==> src/rtl/pipe_pkg.sv <==
// Shared pipeline-stage definitions: standard payload widths and bubble constants.
// Latency: n/a (package only).
// Backpressure: n/a (package only).
package pipe_pkg;

  localparam int PC_W    = 32;
  localparam int INSTR_W = 32;
  localparam int IFID_W  = PC_W + INSTR_W;

  // NOP encodings presented in empty slots: addi x0,x0,0 for RISC-V, sll $0,$0,0 for MIPS.
  localparam logic [INSTR_W-1:0] NOP_RISCV = 32'h0000_0013;
  localparam logic [INSTR_W-1:0] NOP_MIPS  = 32'h0000_0000;

  // Number of valid entries held across two slots.
  function automatic logic [1:0] count_valid(input logic a, input logic b);
    return {1'b0, a} + {1'b0, b};
  endfunction

endpackage

==> src/rtl/pipe_slot.sv <==
// One pipeline slot: valid bit plus DATA_W payload register with load and clear.
// Latency: 1 cycle from load to valid/q.
// Backpressure: none; the owner decides when to load or clear. Clear beats load.
// Ports: clk, rst (sync, active-high), load, clear, d -> valid, q.
module pipe_slot #(
  parameter int DATA_W = 64
) (
  input  logic              clk,
  input  logic              rst,
  input  logic              load,
  input  logic              clear,
  input  logic [DATA_W-1:0] d,
  output logic              valid,
  output logic [DATA_W-1:0] q
);

  always_ff @(posedge clk) begin
    if (rst) begin
      valid <= 1'b0;
      q     <= '0;
    end else if (clear) begin
      valid <= 1'b0;
    end else if (load) begin
      valid <= 1'b1;
      q     <= d;
    end
  end

endmodule

==> src/rtl/pipe_stage_buffer.sv <==
// Pipeline-stage register with valid/ready handshake, optional 2-entry skid and flush-to-bubble.
// Latency: 1 cycle from upstream transfer to dn_valid when empty; 1 payload/cycle sustained.
// Backpressure: dn_ready=0 stalls; SKID=1 registers up_ready (absorbs one stall), SKID=0 passes it through.
// Ports: clk, rst, en, flush; up_valid/up_ready/up_data; dn_valid/dn_ready/dn_data;
//        occupancy (held entries), drop_cnt (saturating count of entries discarded by flush).
module pipe_stage_buffer
  import pipe_pkg::*;
#(
  parameter int                DATA_W     = IFID_W,
  parameter bit                SKID       = 1'b1,
  parameter logic [DATA_W-1:0] BUBBLE_VAL = '0,
  parameter int                CNT_W      = 16
) (
  input  logic              clk,
  input  logic              rst,
  input  logic              en,
  input  logic              flush,
  input  logic              up_valid,
  output logic              up_ready,
  input  logic [DATA_W-1:0] up_data,
  output logic              dn_valid,
  input  logic              dn_ready,
  output logic [DATA_W-1:0] dn_data,
  output logic [1:0]        occupancy,
  output logic [CNT_W-1:0]  drop_cnt
);

  logic              m_valid;
  logic [DATA_W-1:0] m_data;
  logic              s_valid;
  logic [DATA_W-1:0] s_data;

  logic              up_xfer;
  logic              dn_xfer;
  logic              active;
  logic              do_flush;
  logic              m_load;
  logic              m_clear;
  logic [DATA_W-1:0] m_din;

  assign dn_valid = en & m_valid;
  assign up_xfer  = up_valid & up_ready;
  assign dn_xfer  = dn_valid & dn_ready;
  assign do_flush = en & flush;
  assign active   = en & ~flush;

  // The skid entry is always older than anything upstream, so it refills main first.
  assign m_din = s_valid ? s_data : up_data;

  generate
    if (SKID) begin : g_skid
      logic advance;
      logic s_load;
      logic s_clear;

      // Ready comes from a register only, which cuts the combinational ready chain.
      assign up_ready = en & ~s_valid;
      assign advance  = ~m_valid | dn_xfer;
      assign m_load   = active & advance & (s_valid | up_xfer);
      assign m_clear  = do_flush | (active & advance & ~s_valid & ~up_xfer);
      assign s_load   = active & m_valid & ~dn_xfer & up_xfer;
      assign s_clear  = do_flush | (active & advance & s_valid);

      pipe_slot #(.DATA_W(DATA_W)) u_skid (
        .clk   (clk),
        .rst   (rst),
        .load  (s_load),
        .clear (s_clear),
        .d     (up_data),
        .valid (s_valid),
        .q     (s_data)
      );
    end else begin : g_noskid
      assign up_ready = en & (~m_valid | dn_ready);
      assign m_load   = active & up_xfer;
      assign m_clear  = do_flush | (active & dn_xfer & ~up_xfer);
      assign s_valid  = 1'b0;
      assign s_data   = '0;
    end
  endgenerate

  pipe_slot #(.DATA_W(DATA_W)) u_main (
    .clk   (clk),
    .rst   (rst),
    .load  (m_load),
    .clear (m_clear),
    .d     (m_din),
    .valid (m_valid),
    .q     (m_data)
  );

  assign dn_data   = m_valid ? m_data : BUBBLE_VAL;
  assign occupancy = count_valid(m_valid, s_valid);

  // Drops count what was held at the flush edge, even if main also left downstream that cycle.
  logic [CNT_W:0] cnt_sum;
  assign cnt_sum = {1'b0, drop_cnt} + {{(CNT_W-1){1'b0}}, occupancy};

  always_ff @(posedge clk) begin
    if (rst) begin
      drop_cnt <= '0;
    end else if (do_flush) begin
      drop_cnt <= cnt_sum[CNT_W] ? {CNT_W{1'b1}} : cnt_sum[CNT_W-1:0];
    end
  end

endmodule

==> config.mk <==
export PLATFORM = ihp-sg13g2
export DESIGN_NAME = pipe_stage_buffer
export DESIGN_NICKNAME = d
export VERILOG_FILES = /design/src/rtl/pipe_pkg.sv /design/src/rtl/pipe_slot.sv /design/src/rtl/pipe_stage_buffer.sv
export SDC_FILE = /design/constraint.sdc
export NUM_CORES = 1
export LEC_CHECK = 0
export BUFFER_PORTS_ARGS = -buffer_cell sg13g2_buf_1
export CAP_MARGIN = 20
export CELL_PAD_IN_SITES_DETAIL_PLACEMENT = 1
export CELL_PAD_IN_SITES_GLOBAL_PLACEMENT = 1
export CORE_UTILIZATION = 45
export CTS_CLUSTER_SIZE = 5
export DETAILED_ROUTE_END_ITERATION = 8
export GPL_TIMING_DRIVEN = 0
export PLACE_DENSITY = 0.79
export SETUP_SLACK_MARGIN = 0.1
export SYNTH_ARGS = -nofsm -noshare
export SYNTH_HDL_FRONTEND = slang
export SYNTH_SLANG_ARGS = --single-unit
==> constraint.sdc <==
create_clock -name clk -period 2.5 [get_ports clk]
set_clock_uncertainty 0.05 [all_clocks]
set_input_delay 0.125 -clock clk [delete_from_list [all_inputs] [get_ports clk]]
set_output_delay 0.125 -clock clk [all_outputs]
set_load 0.1 [all_outputs]
==> results.txt, run 1 <==
worst skew pair latency -> 370 ps
Overall Global Routing Usage -> 10.7%
Setup Viol. Count Final -> 0
sequential fraction of the synthesis area -> 51.7%
most numerous cell in the Yosys netlist -> dfrbpq_1
delay-heaviest family, CP -> buffers and inverters
Die Ht -> 210 µm
last element of the critical path -> u_main.valid
R2R Path End -> u_main.valid
Layout area overhead -> 38.5%
f_max -> 441 MHz
vias per cell -> 5.29
syn avg cell area -> 16.8 µm²
# nets final -> 1372
max-cap viol count -> 0
CP Launch Point -> g_skid.u_skid.valid
I/O pin count -> 154
gpl congestion -> 0.516
buffers added on ports -> 150
post-synth top area share -> 51.7%
grt ovf -> 0
Crit Path Max Fanout -> 8
vias in the first global route -> 7702
clock buffer depth -> 3
DR WL/cell -> 26.5 µm
clock root buffer master -> buf_8
class of the most critical setup path -> flop to flop
initial antenna violation count -> 0
HP Class -> input port to flop
setup TNS -> 0 ps
First DRT Iteration DRCs -> 264
Critical-path top delay cell -> dlygate4sd3_1
Worst-path clk slew -> 30 ps
total power -> 6.45 mW
RSZ-0062 raised after global routing -> no
Cells after DPL -> 1180
Routed Antenna Nets -> 0
reg2reg start -> g_skid.u_skid.valid
Die ar. -> 0.0443 mm²
Reg2Reg Depth -> 11
Synth warnings -> 1
Power Density -> 336 mW/mm²
max-fanout violation count -> 1
tapcell count -> 0
CTS tree -> done
Mapped Area -> 0.0138 mm²
Rel. slew slack -> 81.2%
Filler cells -> 2020
first-pass GRT wire length -> 54400 µm
Area contributors post-synth -> dfrbpq_1 52%, mux2_1 8.7%, nand2_1 7.0%
drt drc -> 0
Cell Rows -> 46
commonest cells in the netlist -> 146 x dfrbpq_1, 133 x nand2_1, 133 x nor2_1, 79 x a21oi_1, 73 x nor3_1
Levels on crit path -> 11
share of layout cells above drive strength 1 -> 7.46%
Crit. End Element -> flop
Worst EP required -> 2700 ps
largest net degree at the start of global routing -> 17
CP Launch Type -> flop
final wirelength -> 34800 µm
Vias -> 6946
post-route minimum period -> 2270 ps
violated checks -> max-fanout violations
Pleak -> 692 nW
# diodes -> 0
Hold Vio Cnt, Final -> 0
worst path bufs/invs -> 7
hpwl dp -> 25400 µm
critical path data arrival time -> 2470 ps
Final Max Slew Viols -> 0
worst-margin pin slew -> 471 ps
Layout Cells excl Fill -> 1314
crit-path cells -> buf_8, buf_1, or2_1, nand4_1, buf_2, buf_8, buf_1, a21o_1, dlygate4sd3_1, a21oi_1, dlygate4sd3_1
Tcrit/Tclk final -> 90.7%
status -> finished with violations
Synth Instances -> 824
core area -> 0.0304 mm²
Die X -> 210 µm
r2r setup slk -> 230 ps
Sink Count -> 146
library cells used by synthesis -> 34
peak supply drop -> 0.00660 V
Initial DRT Pass Iterations -> 4
total CTS buffers -> 49
H-tree depth -> 5
register bit total from synthesis -> 146
CP peak stage delay -> 380 ps
main flop type after synthesis -> dfrbpq_1
Initial Util -> 45.6%
Synth area leader -> dfrbpq_1
final cells by class:
cell class | instances | area [µm²] | area share, %
Buffer | 71 | 929 | 4.85
Clock buffer | 49 | 1500 | 7.85
Clock inverter | 14 | 76.2 | 0.398
Inverter | 6 | 32.7 | 0.170
Multi-Input combinational cell | 600 | 5720 | 29.8
Sequential cell | 146 | 7150 | 37.3
Tie cell | 146 | 1060 | 5.53
Timing Repair Buffer | 282 | 2690 | 14.0
power breakdown:
part	switching (mW)	internal, mW	total, mW
logic	0.222	0.186	0.409
clock network	0.867	1.91	2.78
registers	0.0176	3.24	3.26
total	1.11	5.34	6.45
per-layer routing:
metal,global-route usage (%),vias to the layer above,wire [µm]
Metal1,-,3681,-
Metal2,27.9,3182,19700
Metal3,15.9,81,14400
Metal4,0.260,2,634
Metal5,0,-,4
registers in the layout, summed over array words and instances (netlist names):
signal and count:
u_main.q 64, drop_cnt 16, u_main.valid 1, g_skid.u_skid.q 64
g_skid.u_skid.valid 1
layout by cell type, fill, tap and decap left out, types with 15 or more instances in the layout:
master,instances
tiehi,146
nor2_1,133
a21oi_1,79
buf_8,50
buf_1,239
nand2_1,133
and2_1,67
buf_2,15
dfrbpq_1,146
dlygate4sd3_1,71
nor3_1,73
buf_16,17
mux2_1,66
inv_1,20
worst min-delay path, stage by stage:
cell and delay [ps]:
buf_1 60, nand2b_2 110, nand2b_1 80, a221oi_1 60
stage by stage:
stage	utilization [%]	worst slack, ps	instance area [µm²]	hold WS [ps]
floorplan	-	966	14900	181
global placement	52.6	956	16000	224
detailed placement	54.1	519	16400	241
CTS	63.1	117	19200	46.0
global route	63.1	115	19200	47.4
finish	63.1	233	19200	67.9
repair_timing:
action | in CTS | in global routing
setup endpoints to repair | 0 | 1
hold buffers | 71 | 0
resized for setup | 0 | 1
setup buffers | 0 | 0
endpoints found under the hold margin | 91 | 0
worst min-delay path by stage:
stage	startpoint	depth (start not counted)	endpoint	slack [ps]
final	dn_ready	4	g_skid.u_skid.valid	70
after global routing	en	3	g_skid.u_skid.valid	50
after CTS	en	3	g_skid.u_skid.valid	50
after detailed placement	g_skid.u_skid.q[17]	2	g_skid.u_skid.q[17]	240
after global placement	en	2	u_main.valid	220
after floorplan	up_data[0]	2	g_skid.u_skid.q[0]	180
cell families after synthesis:
| kind of cell | synth area share, % |
|---|---|
| buffers and inverters | 6.95 |
| other | 0.0524 |
| and+or+nand+nor | 26.3 |
| DFF | 51.7 |
| xor gates and xnor gates | 0.420 |
| muxes | 8.65 |
| AOI/OAI and AO/OA | 5.93 |
No activity file was read; power rests on OpenSTA's default activity.
==> inputs of run 2 (changes only) <==
- ABC_AREA: default -> 1
- PLACE_DENSITY: 0.79 -> 0.81
==> run 2 against run 1 <==
Compared with the run above:
- the flow still finishes with violations (max-fanout violations)
- utilization is 0.79 points higher
- hold slack got worse by 54 ps
- area after synthesis is 3.3% lower
- worst setup slack better by 200 ps
- sequential share of layout area rose by 0.99 points
- flip-flop and latch count stayed put
- cell area down 2.6%
- power is 1.9% lower
- via count rose by 7.4%
- cell count increased by 5.4%
- sequential power hardly changed
- critical path type is now flop to output pin
==> results.txt, run 2 <==
hold_sp -> en (was dn_ready)
vias in the first global route -> 7906 (was 7702)
clock buffer depth -> 3 (unchanged)
clock network fraction of total power -> 44.3% (was 43.1%)
vias per cell -> 5.39 (was 5.29)
Mapped Area -> 0.0134 mm² (was 0.0138 mm²)
setup ws final -> 430 ps (was 233 ps)
share of layout cells above drive strength 1 -> 7.44% (was 7.46%)
Die ar. -> 0.0430 mm² (was 0.0443 mm²)
Area contributors post-synth -> dfrbpq_1 53%, a21oi_1 14%, o21ai_1 9.0% (was dfrbpq_1 52%, mux2_1 8.7%, nand2_1 7.0%)
busiest grt layer -> Metal2 (unchanged)
Metal2 Use GR -> 31.5% (was 27.9%)
Initial DRT Pass Iterations -> 5 (was 4)
Crit. End Element -> output pin (was flop)
commonest non-fill, non-tap cell in the layout -> buf_1 (unchanged)
grt ovf -> 0 (unchanged)
library cells used by synthesis -> 26 (was 34)
reg2reg start -> g_skid.u_skid.valid (unchanged)
biggest regs -> g_skid.u_skid.q: 64 flops, u_main.q: 64 flops, drop_cnt: 16 flops (unchanged)
violated checks -> max-fanout violations (unchanged)
Final Max Slew Viols -> 0 (unchanged)
f_max -> 483 MHz (was 441 MHz)
class of the most critical setup path -> flop to output pin (was flop to flop)
# nets final -> 1443 (was 1372)
Seq pwr share -> 51.0% (was 50.5%)
buffers added on ports -> 152 (was 150)
drt drc -> 0 (unchanged)
tapcell count -> 0 (unchanged)
Rel. slew slack -> 81.9% (was 81.2%)
Setup Buffers After CTS -> 0 (unchanged)
commonest non-fill, non-tap cells in the layout -> 257 x buf_1, 203 x a21oi_1, 161 x inv_1 (was 239 x buf_1, 146 x dfrbpq_1, 146 x tiehi)
Layout Cells excl Fill -> 1385 (was 1314)
post-route minimum period -> 2070 ps (was 2270 ps)
P_sw -> 1.07 mW (was 1.11 mW)
GRT Metal3 Usage -> 17.0% (was 15.9%)
Synth area leader -> dfrbpq_1 (unchanged)
Comb power frac -> 4.7% (was 6.3%)
max-cap viol count -> 0 (unchanged)
Die X -> 207 µm (was 210 µm)
first-pass GRT wire length -> 57000 µm (was 54400 µm)
CP Launch Point -> u_main.valid (was g_skid.u_skid.valid)
I/O pin count -> 154 (unchanged)
peak supply drop -> 0.00889 V (was 0.00660 V)
Int Pwr -> 5.25 mW (was 5.34 mW)
pre-CTS setup slack -> 565 ps (was 519 ps)
Routed Antenna Nets -> 0 (unchanged)
main flop type after synthesis -> dfrbpq_1 (unchanged)
worst-margin pin slew -> 453 ps (was 471 ps)
most numerous cell in the Yosys netlist -> a21oi_1 (was dfrbpq_1)
register bit total from synthesis -> 146 (unchanged)
Filler cells -> 2028 (was 2020)
gpl congestion -> 0.505 (was 0.516)
switching part of the total -> 16.9% (was 17.2%)
final wirelength -> 37000 µm (was 34800 µm)
Crit Path Max Fanout -> 8 (unchanged)
status -> finished with violations (unchanged)
initial antenna violation count -> 0 (unchanged)
Die Ht -> 207 µm (was 210 µm)
clock root buffer master -> buf_8 (unchanged)
Worst EP required -> 2330 ps (was 2700 ps)
RSZ-0062 raised after global routing -> no (unchanged)
H-tree depth -> 5 (unchanged)
First DRT Iteration DRCs -> 404 (was 264)
total CTS buffers -> 49 (unchanged)
Synth warnings -> 1 (unchanged)
Cells after DPL -> 1256 (was 1180)
CP Launch Type -> flop (unchanged)
Hold Vio Cnt, Final -> 0 (unchanged)
sequential fraction of the synthesis area -> 53.5% (was 51.7%)
HP Class -> input port to flop (unchanged)
setup TNS -> 0 ps (unchanged)
largest net degree at the start of global routing -> 17 (unchanged)
Vias -> 7459 (was 6946)
Setup Viol. Count Final -> 0 (unchanged)
Tcrit/Tclk final -> 82.8% (was 90.7%)
syn avg cell area -> 15.0 µm² (was 16.8 µm²)
core area -> 0.0292 mm² (was 0.0304 mm²)
hpwl dp -> 25900 µm (was 25400 µm)
post-synth top area share -> 53.5% (was 51.7%)
Finished Core Util -> 63.9% (was 63.1%)
Sink Count -> 146 (unchanged)
Initial Util -> 45.8% (was 45.6%)
Power Density -> 339 mW/mm² (was 336 mW/mm²)
worst skew pair latency -> 380 ps (was 370 ps)
commonest cells in the netlist -> 203 x a21oi_1, 147 x inv_1, 146 x dfrbpq_1, 133 x o21ai_1, 83 x nand2_1 (was 146 x dfrbpq_1, 133 x nand2_1, 133 x nor2_1, 79 x a21oi_1, 73 x nor3_1)
critical path data arrival time -> 1900 ps (was 2470 ps)
Post-CTS Resized -> 0 (unchanged)
Pleak -> 624 nW (was 692 nW)
Metal4 Usage GRT -> 0.155% (was 0.260%)
CTS Hold Bufs -> 66 (was 71)
DR WL/cell -> 26.7 µm (was 26.5 µm)
# diodes -> 0 (unchanged)
total power -> 6.32 mW (was 6.45 mW)
max-fanout violation count -> 1 (unchanged)
Worst-path clk slew -> 30 ps (about the same)
Synth Instances -> 893 (was 824)
Overall Global Routing Usage -> 11.8% (was 10.7%)
CTS tree -> done (unchanged)
Layout area overhead -> 39.6% (was 38.5%)
Cell Rows -> 45 (was 46)
run 2: cell types whose count changed after synthesis, moves of 28 or more:
cell / delta
mux2_1: -66
a21oi_1: +124
and2_1: -67
inv_1: +141
nor2b_1: +28
nor2_1: -97
o21ai_1: +131
nand2_1: -50
nor3_1: -72
run 2: final timing paths:
| check | slack, ps | end | cells past startpoint |
|---|---|---|---|
| worst max-delay path | 430 | dn_data[46] | 8 |
| worst min-delay path | 10 | u_main.valid | 4 |
| worst max register to register | 640 | g_skid.u_skid.q[29] | 14 |
| worst min register to register | 240 | g_skid.u_skid.q[55] | 2 |
run 2: routing by layer:
layer   routed length (µm)  up-vias
Metal1                   -     3837
Metal2               20600     3428
Metal3               15000      192
Metal4                1400        2
Metal5                  15        -
run 2: power by group through the flow:
| stage | Clock [mW] | Sequential (mW) | Combinational, mW |
|---|---|---|---|
| floorplan | 0 | 3.25 | 0.136 |
| global placement | 0 | 3.25 | 0.204 |
| detailed placement | 0 | 3.25 | 0.219 |
| CTS | 2.78 | 3.23 | 0.284 |
| global route | 2.93 | 3.23 | 0.329 |
| finish | 2.80 | 3.23 | 0.297 |
run 2: critical path, cell delays in order (launching register included):
cell	delay (ps)
dfrbpq_1	180
buf_8	90
buf_1	170
buf_1	230
buf_1	160
buf_1	200
nand2_1	110
inv_1	40
buf_1	350
run 2: area by class of cell:
cell class                      count  area [µm²]  area share, %
Multi-Input combinational cell    527        4690           25.1
Clock buffer                       49        1500           8.06
Inverter                          149         818           4.38
Clock inverter                     14        76.2          0.408
Tie cell                          146        1060           5.67
Timing Repair Buffer              284        2660           14.2
Buffer                             70         709           3.80
Sequential cell                   146        7150           38.3
run 2: metrics by stage:
stage | hold slack, ps | cell area, µm²
2_1_floorplan | 187 | 14400
3_3_place_gp | 226 | 15500
3_5_place_dp | 229 | 16000
4_1_cts | 5.72 | 18700
6_report | 14.1 | 18700
5_1_grt | 22.6 | 18700
run 2: cell families (layout without fill, tap and decap cells):
group / count (synthesis) / after routing / synth area share (%)
compound gates: 346 / 346 / 23.9
simple gates: 176 / 176 / 10.7
other cells: 1 / 146 / 0.0542
flops: 146 / 146 / 53.5
buf+inv: 219 / 566 / 11.4
xor+xnor: 5 / 5 / 0.542
